**config.mk**
```make
export PLATFORM = ihp-sg13g2
export DESIGN_NAME = encrypt_packet_framer_flat
export DESIGN_NICKNAME = d
export VERILOG_FILES = /design/src/rtl/encrypt_packet_framer_if.sv /design/src/rtl/encrypt_packet_framer.sv /design/src/flat_wrapper.sv
export SDC_FILE = /design/constraint.sdc
export NUM_CORES = 1
export LEC_CHECK = 0
export ABC_AREA = 1
export BUFFER_PORTS_ARGS = -buffer_cell sg13g2_buf_4
export CAP_MARGIN = 0
export CORE_ASPECT_RATIO = 1.4
export CORE_MARGIN = 20
export CORE_UTILIZATION = 50
export CTS_BUF_LIST = sg13g2_buf_16
export DETAILED_ROUTE_END_ITERATION = 10
export PLACE_DENSITY = 0.81
export RECOVER_POWER = 50
export SLEW_MARGIN = 20
export SYNTH_ARGS = -nofsm -noshare
export SYNTH_HDL_FRONTEND = slang
export SYNTH_SLANG_ARGS = --single-unit
export TNS_END_PERCENT = 20
```
**constraint.sdc**
```tcl
create_clock -name clk -period 1.27 [get_ports clk]
set_input_delay 0.127 -clock clk [delete_from_list [all_inputs] [get_ports clk]]
set_output_delay 0.127 -clock clk [all_outputs]
set_load 0.03 [all_outputs]
```
**src/rtl/encrypt_packet_framer_if.sv**
```systemverilog
// Byte-stream bundle for the packet framer: encrypted input strobe plus the
// valid/ready framed output. The framer takes the slave view.
interface encrypt_packet_framer_if;
   logic       in_valid;
   logic [7:0] in_data;
   logic       out_valid;
   logic       out_ready;
   logic [7:0] out_data;
   logic       out_sof;
   logic       out_eof;

   modport master (
      output in_valid, in_data, out_ready,
      input  out_valid, out_data, out_sof, out_eof
   );

   modport slave (
      input  in_valid, in_data, out_ready,
      output out_valid, out_data, out_sof, out_eof
   );
endinterface

```
**src/rtl/encrypt_packet_framer.sv**
```systemverilog
// Buffers encrypted bytes and emits fixed-length frames: A5, length, payload, checksum.
// Define FRAMER_CRC8_EN for a CRC-8 (poly 0x07) checksum; otherwise the checksum is XOR.
//
// state | meaning
// IDLE  | no frame in flight, waiting for a full payload in the FIFO
// HDR   | presenting header byte 0xA5 with out_sof
// LEN   | presenting payload length byte
// PAY   | presenting FIFO head, popping one byte per handshake
// CSUM  | presenting checksum byte with out_eof
module encrypt_packet_framer #(
   parameter int DEPTH   = 16,
   parameter int PKT_LEN = 8
) (
   input  logic                   clk,
   input  logic                   rst,
   encrypt_packet_framer_if.slave bus,
   output logic                   overflow,
   output logic [$clog2(DEPTH):0] level
);
   localparam int AW = $clog2(DEPTH);
   localparam int LW = AW + 1;
   localparam logic [LW-1:0] FULL_LVL = LW'(DEPTH);
   localparam logic [LW-1:0] PKT_LVL  = LW'(PKT_LEN);
   localparam logic [7:0]    LEN_BYTE = 8'(PKT_LEN);
   localparam logic [7:0]    LAST_IDX = 8'(PKT_LEN - 1);

   typedef enum logic [2:0] {IDLE, HDR, LEN, PAY, CSUM} state_t;

   state_t        state;
   logic [7:0]    mem [DEPTH];
   logic [AW-1:0] wr_ptr;
   logic [AW-1:0] rd_ptr;
   logic [7:0]    pay_cnt;
   logic [7:0]    csum;
   logic [7:0]    csum_next;
   logic [7:0]    head;
   logic [7:0]    data_mux;
   logic          valid_q;
   logic          sof_q;
   logic          eof_q;
   logic          hs;
   logic          pop;
   logic          push;
   logic          full;

   assign head = mem[rd_ptr];
   assign hs   = valid_q && bus.out_ready;
   assign pop  = hs && (state == PAY);
   assign full = (level == FULL_LVL);
   // A pop in the same cycle frees the slot, so a write on a full FIFO still lands.
   assign push = bus.in_valid && (!full || pop);

`ifdef FRAMER_CRC8_EN
   function automatic logic [7:0] crc8_byte(input logic [7:0] crc, input logic [7:0] data);
      logic [7:0] c;
      c = crc ^ data;
      for (int i = 0; i < 8; i++) begin
         c = c[7] ? ((c << 1) ^ 8'h07) : (c << 1);
      end
      return c;
   endfunction
   assign csum_next = crc8_byte(csum, head);
`else
   assign csum_next = csum ^ head;
`endif

   always_ff @(posedge clk) begin
      if (push) mem[wr_ptr] <= bus.in_data;
   end

   always_ff @(posedge clk or negedge rst) begin
      if (!rst) begin
         wr_ptr   <= '0;
         rd_ptr   <= '0;
         level    <= '0;
         overflow <= 1'b0;
      end else begin
         if (push) wr_ptr <= wr_ptr + 1'b1;
         if (pop)  rd_ptr <= rd_ptr + 1'b1;
         if (push && !pop)      level <= level + 1'b1;
         else if (pop && !push) level <= level - 1'b1;
         if (bus.in_valid && !push) overflow <= 1'b1;
      end
   end

   always_ff @(posedge clk or negedge rst) begin
      if (!rst) begin
         state   <= IDLE;
         valid_q <= 1'b0;
         sof_q   <= 1'b0;
         eof_q   <= 1'b0;
         pay_cnt <= '0;
         csum    <= '0;
      end else begin
         case (state)
            IDLE: if (level >= PKT_LVL) begin
               state   <= HDR;
               valid_q <= 1'b1;
               sof_q   <= 1'b1;
               csum    <= '0;
            end
            HDR: if (hs) begin
               state <= LEN;
               sof_q <= 1'b0;
            end
            LEN: if (hs) begin
               state   <= PAY;
               pay_cnt <= '0;
            end
            PAY: if (hs) begin
               csum    <= csum_next;
               pay_cnt <= pay_cnt + 1'b1;
               if (pay_cnt == LAST_IDX) begin
                  state <= CSUM;
                  eof_q <= 1'b1;
               end
            end
            CSUM: if (hs) begin
               state   <= IDLE;
               valid_q <= 1'b0;
               eof_q   <= 1'b0;
            end
            default: state <= IDLE;
         endcase
      end
   end

   // Output byte is a pure function of registered state, so it never follows out_ready.
   always_comb begin
      data_mux = 8'h00;
      case (state)
         HDR:     data_mux = 8'hA5;
         LEN:     data_mux = LEN_BYTE;
         PAY:     data_mux = head;
         CSUM:    data_mux = csum;
         default: data_mux = 8'h00;
      endcase
   end

   assign bus.out_valid = valid_q;
   assign bus.out_sof   = sof_q;
   assign bus.out_eof   = eof_q;
   assign bus.out_data  = data_mux;
endmodule

```
**src/flat_wrapper.sv**
```systemverilog
// flat-port wrapper written by rule: the top's interface ports become plain ports
module encrypt_packet_framer_flat 
#(
   parameter int DEPTH   = 16,
   parameter int PKT_LEN = 8
)
  (clk, rst, overflow, level, bus_in_valid, bus_in_data, bus_out_ready, bus_out_valid, bus_out_data, bus_out_sof, bus_out_eof);
  encrypt_packet_framer_if bus_i ();
  input  logic clk;
  input  logic rst;
  output logic overflow;
  output logic [$clog2(DEPTH):0] level;
  input wire logic [$bits(bus_i.in_valid)-1:0] bus_in_valid;
  input wire logic [$bits(bus_i.in_data)-1:0] bus_in_data;
  input wire logic [$bits(bus_i.out_ready)-1:0] bus_out_ready;
  output wire logic [$bits(bus_i.out_valid)-1:0] bus_out_valid;
  output wire logic [$bits(bus_i.out_data)-1:0] bus_out_data;
  output wire logic [$bits(bus_i.out_sof)-1:0] bus_out_sof;
  output wire logic [$bits(bus_i.out_eof)-1:0] bus_out_eof;
  assign bus_i.in_valid = bus_in_valid;
  assign bus_i.in_data = bus_in_data;
  assign bus_i.out_ready = bus_out_ready;
  assign bus_out_valid = bus_i.out_valid;
  assign bus_out_data = bus_i.out_data;
  assign bus_out_sof = bus_i.out_sof;
  assign bus_out_eof = bus_i.out_eof;
  encrypt_packet_framer #(.DEPTH(DEPTH), .PKT_LEN(PKT_LEN)) u_core (.clk(clk), .rst(rst), .bus(bus_i), .overflow(overflow), .level(level));
endmodule
```
* Yosys cells after proc, flatten, opt, wreduce, memory -nomap -nowiden
Memory sizes are Yosys's and may differ from the RTL's. Index checks and enable logic that the tools add are counted.
Storage, ports and cells: memories 1, output and inout port bits 17, logic and storage cells 78, bits in registers 36, ROM bits 0, memory bits (writable) 128, bits in latches 0
Memory list:
- u_core.mem | depth 16, width 8, rd ports 1, clocked after memory_dff 0, write ports 1, RTL line encrypt_packet_framer.sv:30 | logic [7:0] mem [DEPTH];
Cells by class: add/subtract/negate cells 5, mux-type cells 25, equality and inequality tests 12, reductions and logical operators 23, bitwise gates (word level) 1, div/mod/pow operators 0, multiply operators 0, shift operators 0, $lt $le $gt $ge 1
Operator list (count):
- $mux W8 | 4
- $pmux W8 S2 | 2
- $pmux W8 S4 | 1
- $mux W3 | 6
- $pmux W3 S5 | 1
- $reduce_and A3 Y1 | 4
- $reduce_bool A2 Y1 | 6
- $mux W5 | 2
- $ne A2 B1 Y1 const B | 5
- $add A4 B1 Y4 const B | 2
- $add A8 B1 Y8 const B | 1
- $eq A8 B3 Y1 const B | 1
- $xor A8 B8 Y8 | 1
- $eq A3 B2 Y1 const B | 2
- $logic_and A1 B1 Y1 | 6
- $mux W1 | 6
- $pmux W1 S2 | 3
- $reduce_and A6 Y1 | 1
- $add A5 B1 Y5 const B | 1
- $eq A5 B5 Y1 const B | 1
- $ge A5 B4 Y1 const B | 1
- $sub A5 B1 Y5 const B | 1
- $reduce_and A4 Y1 | 1
- $eq A3 B1 Y1 const B | 1
- 5 further kinds | 7

* Depth between registers and ports, before layout
Gate-level depths: netlist of the first run.
depth after elaboration 8, gate-level depth with buffers 14

* Worst setup path before layout of the first run
Ideal clock, no wire load.
kind flip-flop to flip-flop, start register u_core.valid_q (netlist: u_core.bus.out_valid), end memory u_core.mem[14][5], path buffers 3, cell stages (with the launch flop) 13, setup slack -0.152 ns, data required time 1.144 ns, library setup time 0.126 ns, data arrival time 1.296 ns, cells stage by stage dfrbpq_1 -> nand2_2 -> nor2_2 -> nand2_2 -> buf_8 -> nand2b_2 -> nand2_2 -> buf_8 -> nor3_2 -> nand2_2 -> buf_8 -> nand2_1 -> o21ai_1
On the way: cells in the longest elaborated chain, start to end 6
Ends and longest elaborated chain:
- start: declaration | RTL line encrypt_packet_framer.sv:38 | logic valid_q;
- start signal: assignment | RTL line encrypt_packet_framer.sv:89 | valid_q <= 1'b0;
- start signal: assignment | RTL line encrypt_packet_framer.sv:98 | valid_q <= 1'b1;
- start signal: assignment | RTL line encrypt_packet_framer.sv:120 | valid_q <= 1'b0;
- $logic_and A1 B1 Y1 | RTL line encrypt_packet_framer.sv:47 | assign hs = valid_q && bus.out_ready;
- $logic_and A1 B1 Y1 | RTL line encrypt_packet_framer.sv:48 | assign pop = hs && (state == PAY);
- $logic_or A1 B1 Y1 | RTL line encrypt_packet_framer.sv:51 | assign push = bus.in_valid && (!full || pop);
- $logic_and A1 B1 Y1 | RTL line encrypt_packet_framer.sv:51
- $mux W1 | RTL line encrypt_packet_framer.sv:68 | if (push) mem[wr_ptr] <= bus.in_data;
- $mux W1 (implied by the code) | RTL line encrypt_packet_framer.sv:68
- end: declaration | RTL line encrypt_packet_framer.sv:30
No other way between the ends.

* Worst setup path in the final report of the first run
start register u_core.rd_ptr[0], end output bus_out_data[2]
On the way: cells in the longest elaborated chain, start to end 2
Ends and longest elaborated chain:
- start: declaration | RTL line encrypt_packet_framer.sv:32 | logic [AW-1:0] rd_ptr;
- start signal: assignment | RTL line encrypt_packet_framer.sv:79 | if (pop) rd_ptr <= rd_ptr + 1'b1;
- $mem_v2 Z16 W8
- $pmux W8 S4 | RTL line encrypt_packet_framer.sv:131 | case (state)
- end: declaration | RTL line flat_wrapper.sv:17 | output wire logic [$bits(bus_i.out_data)-1:0] bus_out_data;
No other way between the ends.

==> results of run 1 <==
==> Yosys cell counts <==
cell type	count	area [µm²]
nor3_1	15	136.1
nand2b_1	59	535.2
a21o_1	1	12.70
nand3b_1	1	12.70
and3_1	6	76.20
tiehi	1	7.258
nand2_1	194	1408
nor3_2	4	65.32
nand4_1	3	32.66
dfrbpq_1	164	8034
nand2_2	20	217.7
nor2_1	26	188.7
inv_8	1	18.14
nor2b_1	4	36.29
a21oi_2	1	14.52
nor2_2	2	21.77
buf_2	9	81.65
buf_1	27	196.0
nand3_1	74	671.3
buf_4	12	174.2
a21oi_1	54	489.9
xnor2_1	6	87.09
o21ai_1	156	1415
a22oi_1	14	151.9
inv_1	51	277.6
nand2b_2	1	14.52
xor2_1	2	29.03
buf_8	6	141.5
==> cells by family (layout without fill, tap and decap cells) <==
logic type                count (synthesis)  count (layout)  synth area share [%]
AOI/OAI and AO/OA                       226             226                 14.33
xor gates and xnor gates                  8               8                0.7982
buffers and inverters                   106             296                 6.111
DFF                                     164             164                 55.23
other                                     1             128               0.04989
and+or+nand+nor                         409             409                 23.49
==> path summary, 6_finish.rpt <==
check / start / to / depth (start not counted)
setup / recovery: u_core.rd_ptr[0]$_DFFE_PN0P_ / bus_out_data[2] / 12
hold / removal: bus_in_data[7] / u_core.mem[14][7]$_DFFE_PP_ / 3
setup reg to reg: u_core.rd_ptr[1]$_DFFE_PN0P_ / u_core.csum[0]$_DFFE_PN0P_ / 16
hold reg to reg: u_core.mem[12][4]$_DFFE_PP_ / u_core.mem[12][4]$_DFFE_PP_ / 2
max in group asynchronous: rst / u_core.rd_ptr[3]$_DFFE_PN0P_ / 2
min in group asynchronous: rst / u_core.state[0]$_DFFE_PN0P_ / 1
==> state kept, by name, summed over array words and instances (netlist names) <==
| name | flops |
|---|---|
| u_core.overflow | 1 |
| u_core.bus.out_sof | 1 |
| u_core.state | 3 |
| u_core.csum | 8 |
| u_core.mem | 128 |
| u_core.wr_ptr | 4 |
| u_core.level | 5 |
| u_core.pay_cnt | 8 |
| u_core.rd_ptr | 4 |
| u_core.bus.out_eof | 1 |
| u_core.bus.out_valid | 1 |
==> timing repair <==
action                     CTS  global route
gates resized for setup     51            48
setup buffers               15            14
setup endpoints to repair  145           160
pin swaps                   23            15
==> power groups by stage <==
stage                     logic [mW]  registers (mW)  clock network [mW]
after floorplan                 4.27            10.8                   0
after global placement          6.72            10.9                   0
after detailed placement        6.93            11.0                   0
after CTS                       7.74            11.0                7.66
after global routing            9.07            11.2                7.92
final                           8.40            11.1                7.66
==> layout make-up <==
cell class / instances / share of cell area (%)
clock inverter: 6 / 0.1649
tie: 128 / 4.690
timing repair buffer: 189 / 12.35
sequential: 164 / 40.60
multi-input combinational: 643 / 29.42
clock buffer: 49 / 11.22
inverter: 52 / 1.557
==> layer usage <==
metal | vias up | GRT usage, % | share of wire (%)
Metal1 | 3680 | - | -
Metal2 | 3557 | 27.59 | 53
Metal3 | 546 | 11.76 | 35
Metal4 | 4 | 1.231 | 13
Metal5 | - | 0 | 0.018
==> through the flow <==
step / setup TNS (ps) / instances / area [µm²] / total power, mW
after floorplan: -10500 / 1041 / 15470 / 15.06
after global placement: -1699 / 1147 / 16750 / 17.64
after detailed placement: -4740 / 1147 / 16750 / 17.89
after CTS: -5167 / 1217 / 19410 / 26.38
after global routing: -26160 / 1231 / 19810 / 28.19
final: -8223 / 1231 / 19810 / 27.10
==> critical path: stages, from the launching register on <==
cell and delay (ps):
dfrbpq_2 220, buf_2 110, buf_8 90, buf_4 110, buf_1 100, a21oi_1 90, o21ai_1 70, nand3_1 110
nand3_1 60, nand2_2 80, nand3_1 70, nand2_2 60, buf_8 90
==> impl_metrics.yaml, run 1 <==
worst_setup_path:
  crit_path_end_kind: "output pin"
  cp_max_fo: 8
  r2r_slack_ps: -330
  worstPathArrival_ps: 1530
  worstPathRequired_ps: 1140
  start_kind: "flip-flop"
  path_class: "flip-flop to output pin"
timing:
  relSlewSlack_pct: 85.17
  finalCritPeriodShare_pct: 130.3
  layout_setup_ws_ps: -384.8
  hold_viol: 0
  tightest_slew_ps: 371.8
  fmax_ghz: 0.6043
  period_needed_ps: 1655
  fin_skew_ps: 10.87
  whs_ps: 60.78
  drv_fanout: 1
  setup_viol: 134
  grt_setup_unrepaired: "yes"
  finalMaxSlewViolations: 0
power_and_ir_drop:
  vdd_ir_drop_max_mv: 16.49
  powerDensity_mw_per_mm2: 1369
  p_sw_mw: 7.710
  p_leak_nw: 732.9
  share_comb_of_total_power_pct: 31.0
  p_int_mw: 19.39
  clockPowerShare_pct: 28.2
  switching_share_pct: 28.45
  p_seq_share_pct: 40.8
cells_and_area:
  final_nets: 1239
  layout-drive-gt1-share_pct: 19.90
  fillerInstances: 1131
  n_antenna_cell: 0
  register_area_mm2: 0.008041
  syn_to_final_growth_pct: 36.14
  finish.utilization_pct: 69.97
  layout_commonest_cell: "nand2_1"
  layout_common_cells: "nand2_1 (174), dfrbpq_1 (160), o21ai_1 (156), tiehi (128), buf_1 (77)"
  multi_input_area_mm2: 0.005826
drt:
  route.detailed.wl_per_inst_um: 27.35
  avgViaCountPerCell: 6.326
  drtPass1Iterations: 5
  vias: 7787
  wl_metal4_mm: 4.226
  wl_mm: 33.67
  drt_iter0_markers: 713
  ant_nets: 0
  metal2Wirelength_mm: 17.70
  routed-wl-metal3_mm: 11.73
  drc_errors: 0
outcome:
  violations: "fanout limit, setup timing"
  status: "finished with violations"
synthesis:
  ys_seq_elements: 164
  ys_seq_area_share_pct: 55.23
  ys_types: 28
  yosysWarnings: 1
  synth_cells: 914
  syn_avg_cell_area_um2: 15.92
  syn-cell-area_mm2: 0.01455
place:
  place_congestion: 0.5051
  port_buffers: 28
  dpl.hpwl_mm: 21.09
  place_ws_ps: -113.7
floorplanning:
  fp.coreArea_mm2: 0.02830
  die_area_mm2: 0.04453
  io_pins: 29
  n_tap_cell: 0
  die_w_um: 184.2
  chipHeight_um: 241.8
  initial_core_util_pct: 51.40
  rows: 52
cts:
  cts_tree: "built"
  numCtsBuffers: 49
  root_buffer: "buf_16"
  clock_latency_ps: 290
  ctsHoldBuffers: 0
  htree_num_levels: 5
  clockBufferDepth: 3
  clkSinkCount: 164
  clk_pin_slew_ps: 20
worst_hold_path:
  worstHoldPathType: "primary input to flip-flop"
global_routing:
  grt_pass1_wl_mm: 49.11
  grt_pass1_vias: 7157
  antenna_found_initial: 0
  gr-usage-all-layers_pct: 9.645
  grt_max_degree: 17
  grt.overflow.total: 0
job:
  cap_violations: 0
Note: power is estimated with default switching activity, not from simulation.
==> inputs of run 2 (changes only) <==
--- a/config.mk
+++ b/config.mk
@@ -5,7 +5,6 @@
 export SDC_FILE = /design/constraint.sdc
 export NUM_CORES = 1
 export LEC_CHECK = 0
-export ABC_AREA = 1
 export BUFFER_PORTS_ARGS = -buffer_cell sg13g2_buf_4
 export CAP_MARGIN = 0
 export CORE_ASPECT_RATIO = 1.4
==> run 2 against run 1 <==
The flow still finishes with violations (fanout limit, setup timing); synthesized area increased by 0.51%; register-to-register slack gained 20 ps; worst hold slack worse by 8.7 ps; largest power group unchanged; highest routed layer unchanged.
==> impl_metrics.yaml, run 2 <==
outcome:
  status: "finished with violations"
  violations: "fanout limit, setup timing"
global_routing:
  gr-usage-all-layers_pct: 9.149
  grt.overflow.total: 0
  grt_max_degree: 17
  grt_pass1_wl_mm: 45.67
  grt_pass1_vias: 6134
  antenna_found_initial: 0
cts:
  clkSinkCount: 164
  clockBufferDepth: 3
  htree_num_levels: 5
  clk_pin_slew_ps: 20
  clock_latency_ps: 290
  cts_tree: "built"
  numCtsBuffers: 49
  ctsHoldBuffers: 0
  root_buffer: "buf_16"
floorplanning:
  rows: 52
  die_w_um: 184.5
  io_pins: 29
  initial_core_util_pct: 51.66
  die_area_mm2: 0.04472
  fp.coreArea_mm2: 0.02830
  n_tap_cell: 0
  chipHeight_um: 242.3
drt:
  routed-wl-metal3_mm: 11.29
  wl_metal4_mm: 2.261
  vias: 5983
  metal2Wirelength_mm: 16.83
  ant_nets: 0
  route.detailed.wl_per_inst_um: 33.85
  drc_errors: 0
  drt_iter0_markers: 430
  avgViaCountPerCell: 6.663
  wl_mm: 30.39
  drtPass1Iterations: 6
synthesis:
  synth_commonest_cells: "dfrbpq_1 (164), mux2_1 (156), buf_1 (37)"
  yosys.cell_count.top_type: "dfrbpq_1"
  yosysWarnings: 1
  synth_top_area_share_pct: 54.95
  ys_types: 30
  synth_cells: 620
  synth_area_leaders: "dfrbpq_1 (55%), mux2_1 (19%), mux4_1 (8.3%)"
  ys_seq_elements: 164
  ys_seq_area_share_pct: 54.95
  synth.largest_area_cell: "dfrbpq_1"
  syn_avg_cell_area_um2: 23.58
  syn-cell-area_mm2: 0.01462
  synthFlopType: "dfrbpq_1"
timing:
  tightest_slew_ps: 297.8
  layout_setup_ws_ps: -344.9
  finalCritPeriodShare_pct: 127.2
  period_needed_ps: 1615
  hold_viol: 0
  fin_skew_ps: 9.212
  relSlewSlack_pct: 88.12
  setup_viol: 32
  fmax_ghz: 0.6192
  finalMaxSlewViolations: 0
  grt_setup_unrepaired: "yes"
  drv_fanout: 1
worst_setup_path:
  worstPathRequired_ps: 1140
  start_kind: "flip-flop"
  crit_top_cell: "buf_8"
  path_class: "flip-flop to output pin"
  reg2reg_depth: 14
  cp_cell_sequence: "buf_8 > buf_8 > mux4_1 > mux2_2 > mux2_1 > a22oi_1 > inv_1 > buf_4"
  cp_max_fo: 6
  slowest_delay_ps: 240
  crit_path_end_kind: "output pin"
  cpMaxStageDelayCell: "mux4_1"
  r2r_slack_ps: -310
  worstPathArrival_ps: 1490
power_and_ir_drop:
  vdd_ir_drop_max_mv: 17.54
  p_leak_nw: 766.3
  p_total_mw: 28.15
  powerDensity_mw_per_mm2: 1461
cells_and_area:
  layout_common_cells: "dfrbpq_1 (161), mux2_1 (148), tiehi (128), buf_1 (88), buf_16 (53)"
  fillerInstances: 1098
  largest_reg_flops: 128
  regMostFlops: "u_core.mem"
  syn_to_final_growth_pct: 31.73
  finish.utilization_pct: 68.05
  n_antenna_cell: 0
  layout_commonest_cell: "dfrbpq_1"
  layout-drive-gt1-share_pct: 16.93
  final_nets: 907
  top_regs: "u_core.mem (128), u_core.csum (8), u_core.pay_cnt (8)"
place:
  place_congestion: 0.5024
  dpl.hpwl_mm: 19.37
  place_ws_ps: -35.53
  port_buffers: 28
worst_hold_path:
  worstHoldPathType: "primary input to flip-flop"
  hold_path_depth: 2
job:
  cap_violations: 0
run 2: kinds of logic after synthesis:
logic type,after synthesis,share of synthesized area (%)
mux,188,27.70
other cells,1,0.04964
xor+xnor,13,1.291
flops,164,54.95
compound gates,57,3.968
buf+inv,80,4.864
simple gates,117,7.185
run 2: worst paths after layout:
| check | from | end |
|---|---|---|
| max in group asynchronous | rst | u_core.wr_ptr[0]$_DFFE_PN0P_ |
| worst min-delay path | bus_in_data[3] | u_core.mem[15][3]$_DFFE_PP_ |
| worst max-delay path | u_core.rd_ptr[2]$_DFFE_PN0P_ | bus_out_data[6] |
| worst max register to register | u_core.rd_ptr[2]$_DFFE_PN0P_ | u_core.csum[2]$_DFFE_PN0P_ |
| min in group asynchronous | rst | u_core.csum[6]$_DFFE_PN0P_ |
| worst min register to register | u_core.overflow$_DFFE_PN0P_ | u_core.overflow$_DFFE_PN0P_ |
run 2: repair_timing:
item,4_1_cts,5_1_grt
cloned,0,0
pin swaps,10,13
endpoints found under the setup margin,55,133
setup buffers,13,8
resized for setup,17,35
run 2: report_power, final:
part / total [mW] / switching [mW] / internal, mW
clock: 7.67 / 2.07 / 5.59
combinational: 8.95 / 3.87 / 5.09
sequential: 11.5 / 1.09 / 10.4
run 2: cell type report:
cell class	count	area, µm²	area share (%)
flip-flops and latches	164	8040	41.74
tie cells	128	929.0	4.823
clock inverters	5	27.22	0.1413
clock buffers	49	2223	11.54
inverters	17	92.53	0.4804
multi-input cells	375	5962	30.95
repair buffers	160	1989	10.32
run 2: worst max-delay path: cells and delay by family, from the launching register on:
family | cells | cell delay, ps
multiplexers | 3 | 540
buffers and inverters | 4 | 360
flip-flops | 1 | 200
AO/OA/AOI/OAI | 1 | 100
run 2: stage by stage:
stage	hold slack [ps]	cell area, µm²	instances	setup TNS, ps
detailed placement	291.2	16620	823	-139.2
global placement	285.9	16620	823	-15.74
global route	21.16	19260	898	-8892
CTS	33.50	19130	890	-2659
finish	52.05	19260	898	-3216
floorplan	224.0	15580	747	0
run 2: metal layers:
metal / vias to the layer above / part of all wire [%] / GRT usage (%)
Metal3: 274 / 37 / 11.88
Metal5: - / 0.036 / 0
Metal1: 2828 / - / -
Metal4: 4 / 7.4 / 1.217
Metal2: 2877 / 55 / 25.18
==> inputs of run 3 (changes only) <==
--- a/config.mk
+++ b/config.mk
@@ -9,11 +9,11 @@
 export CAP_MARGIN = 0
 export CORE_ASPECT_RATIO = 1.4
 export CORE_MARGIN = 20
-export CORE_UTILIZATION = 50
+export CORE_UTILIZATION = 47
 export CTS_BUF_LIST = sg13g2_buf_16
 export DETAILED_ROUTE_END_ITERATION = 10
-export PLACE_DENSITY = 0.81
-export RECOVER_POWER = 50
+export PLACE_DENSITY = 0.77
+export RECOVER_POWER = 100
 export SLEW_MARGIN = 20
 export SYNTH_ARGS = -nofsm -noshare
 export SYNTH_HDL_FRONTEND = slang
==> run 3 against run 2 <==
The run still ends with fanout limit, setup timing unresolved; final cell count shrank 0.11%; critical path type unchanged; global-route usage shrank 1.2 points; wire length shrank 7.7%; non-clock buffer count shrank 1; critical endpoint is now bus_out_data[7]; highest routed layer is now Metal4; fmax grew 4.9%; total power shrank 1.9%; largest power group unchanged; clock skew grew 7.2 ps; setup slack gained 76 ps; sequential share of layout area grew 0.051 points; clock power shrank 0.8%.
==> impl_metrics.yaml, run 3 (same netlist as run 2, synthesis figures left out) <==
outcome:
  status: "finished with violations"
  violations: "fanout limit, setup timing"
worst_setup_path:
  path_class: "flip-flop to output pin"
  cp_max_fo: 8
  worstPathArrival_ps: 1410
  worstPathRequired_ps: 1140
  start_kind: "flip-flop"
  reg2reg_depth: 7
  crit_path_end_kind: "output pin"
timing:
  grt_setup_unrepaired: "yes"
  fmax_ghz: 0.6496
  layout_setup_ws_ps: -269.4
  relSlewSlack_pct: 86.55
  period_needed_ps: 1539
  setup_tns_ps: -3608
  finalMaxSlewViolations: 0
  finalCritPeriodShare_pct: 121.2
  tightest_slew_ps: 337.3
  hold_viol: 0
  drv_fanout: 1
  fin_skew_ps: 16.45
  setup_viol: 96
cts:
  clockBufferDepth: 3
  clock_latency_ps: 290
  clk_pin_slew_ps: 20
  numCtsBuffers: 49
  clkSinkCount: 164
  root_buffer: "buf_16"
  cts_tree: "built"
  htree_num_levels: 5
drt:
  metal2Wirelength_mm: 15.88
  wl_metal4_mm: 1.654
  route.detailed.wl_per_inst_um: 31.27
  drc_errors: 0
  ant_nets: 0
  drtPass1Iterations: 4
  wl_mm: 28.05
  vias: 5789
  avgViaCountPerCell: 6.454
  routed-wl-metal3_mm: 10.51
  drt_iter0_markers: 433
cells_and_area:
  final_nets: 906
  regMostFlops: "u_core.mem"
  n_antenna_cell: 0
  layout-drive-gt1-share_pct: 16.28
  layout_common_cells: "dfrbpq_1 (161), mux2_1 (149), tiehi (128), buf_1 (95), buf_16 (53)"
  syn_to_final_growth_pct: 31.57
  top_regs: "u_core.mem (128), u_core.csum (8), u_core.pay_cnt (8)"
  largest_reg_flops: 128
  layout_commonest_cell: "dfrbpq_1"
global_routing:
  antenna_found_initial: 0
  gr-usage-all-layers_pct: 7.929
  grt_max_degree: 17
  grt.overflow.total: 0
  grt_pass1_vias: 6002
  grt_pass1_wl_mm: 42.83
job:
  cap_violations: 0
floorplanning:
  fp.coreArea_mm2: 0.03037
  io_pins: 29
  die_w_um: 189.1
  n_tap_cell: 0
  chipHeight_um: 248.7
  rows: 54
  initial_core_util_pct: 48.14
  die_area_mm2: 0.04702
place:
  dpl.hpwl_mm: 20.12
  port_buffers: 28
  place_congestion: 0.5080
power_and_ir_drop:
  p_leak_nw: 884.5
  p_total_mw: 27.62
  powerDensity_mw_per_mm2: 1436
  vdd_ir_drop_max_mv: 10.76
worst_hold_path:
  worstHoldPathType: "primary input to flip-flop"
  hold_path_depth: 2
==> run 3: cell types whose count changed in the layout (fill, tap and decap cells not counted), moves of 2 or more <==
| cell | before | now |
|---|---|---|
| a21oi_1 | 19 | 17 |
| buf_4 | 24 | 22 |
| nor4_1 | 2 | 0 |
| nor2_1 | 14 | 12 |
| buf_1 | 88 | 95 |
| buf_8 | 29 | 27 |
| a21oi_2 | 0 | 2 |
| nor2_2 | 8 | 10 |
| nor4_2 | 1 | 3 |
| buf_2 | 15 | 10 |
==> run 3: per-layer routing <==
layer	part of all wire, %	global-route usage [%]
Metal2	57	22.05
Metal3	37	10.60
Metal4	5.9	0.5135
Metal5	0	0
==> run 3: layout make-up <==
cell class	instances	area, µm²
inverters	17	92.53
flip-flops and latches	164	8040
clock inverters	5	27.22
fillers	1327	11140
repair buffers	159	1934
clock buffers	49	2223
multi-input cells	375	5993
tie cells	128	929.0
==> run 3: repair_timing <==
action / in CTS / in global routing
pin swaps: 8 / 21
setup endpoints to repair: 73 / 143
cloned: 0 / 0
resized for setup: 15 / 47
hold endpoints to repair: 0 / 1
setup buffers: 7 / 14
hold buffers: 0 / 1
==> run 3: final timing paths <==
| check | endpoint | slack [ps] | start |
|---|---|---|---|
| setup / recovery | bus_out_data[7] | -270 | u_core.rd_ptr[2]$_DFFE_PN0P_ |
| hold / removal | u_core.mem[13][2]$_DFFE_PP_ | 60 | bus_in_data[2] |
| setup reg to reg | u_core.mem[12][4]$_DFFE_PP_ | -60 | u_core.state[2]$_DFFE_PN0P_ |
| hold reg to reg | u_core.overflow$_DFFE_PN0P_ | 290 | u_core.overflow$_DFFE_PN0P_ |
| max in group asynchronous | u_core.wr_ptr[2]$_DFFE_PN0P_ | 780 | rst |
| min in group asynchronous | u_core.bus.out_eof$_DFFE_PN0P_ | 200 | rst |
==> run 3: critical path, stage by stage, from the launching register on <==
cell and delay [ps]:
dfrbpq_2 200, buf_16 90, buf_16 90, mux4_1 240, mux2_1 160, mux2_2 170
nand2_2 40, o21ai_1 60, buf_4 100
==> run 3: metrics by stage <==
stage / setup slack, ps / hold WS [ps] / std cells / utilization, % / cell area (µm²)
after global placement: 2.066 / 287.2 / 823 / 54.62 / 16590
after CTS: -294.1 / 24.39 / 884 / 62.63 / 19020
final: -269.4 / 55.46 / 897 / 63.34 / 19240
after global routing: -320.6 / 19.56 / 897 / 63.34 / 19240
after detailed placement: -47.52 / 290.0 / 823 / 54.62 / 16590
after floorplan: 6.001 / 224.0 / 747 / - / 15580
==> run 3: where the power goes <==
group	total, mW	switching, mW	internal [mW]
Combinational	8.51	3.66	4.85
Clock	7.61	2.02	5.59
Sequential	11.5	1.05	10.4
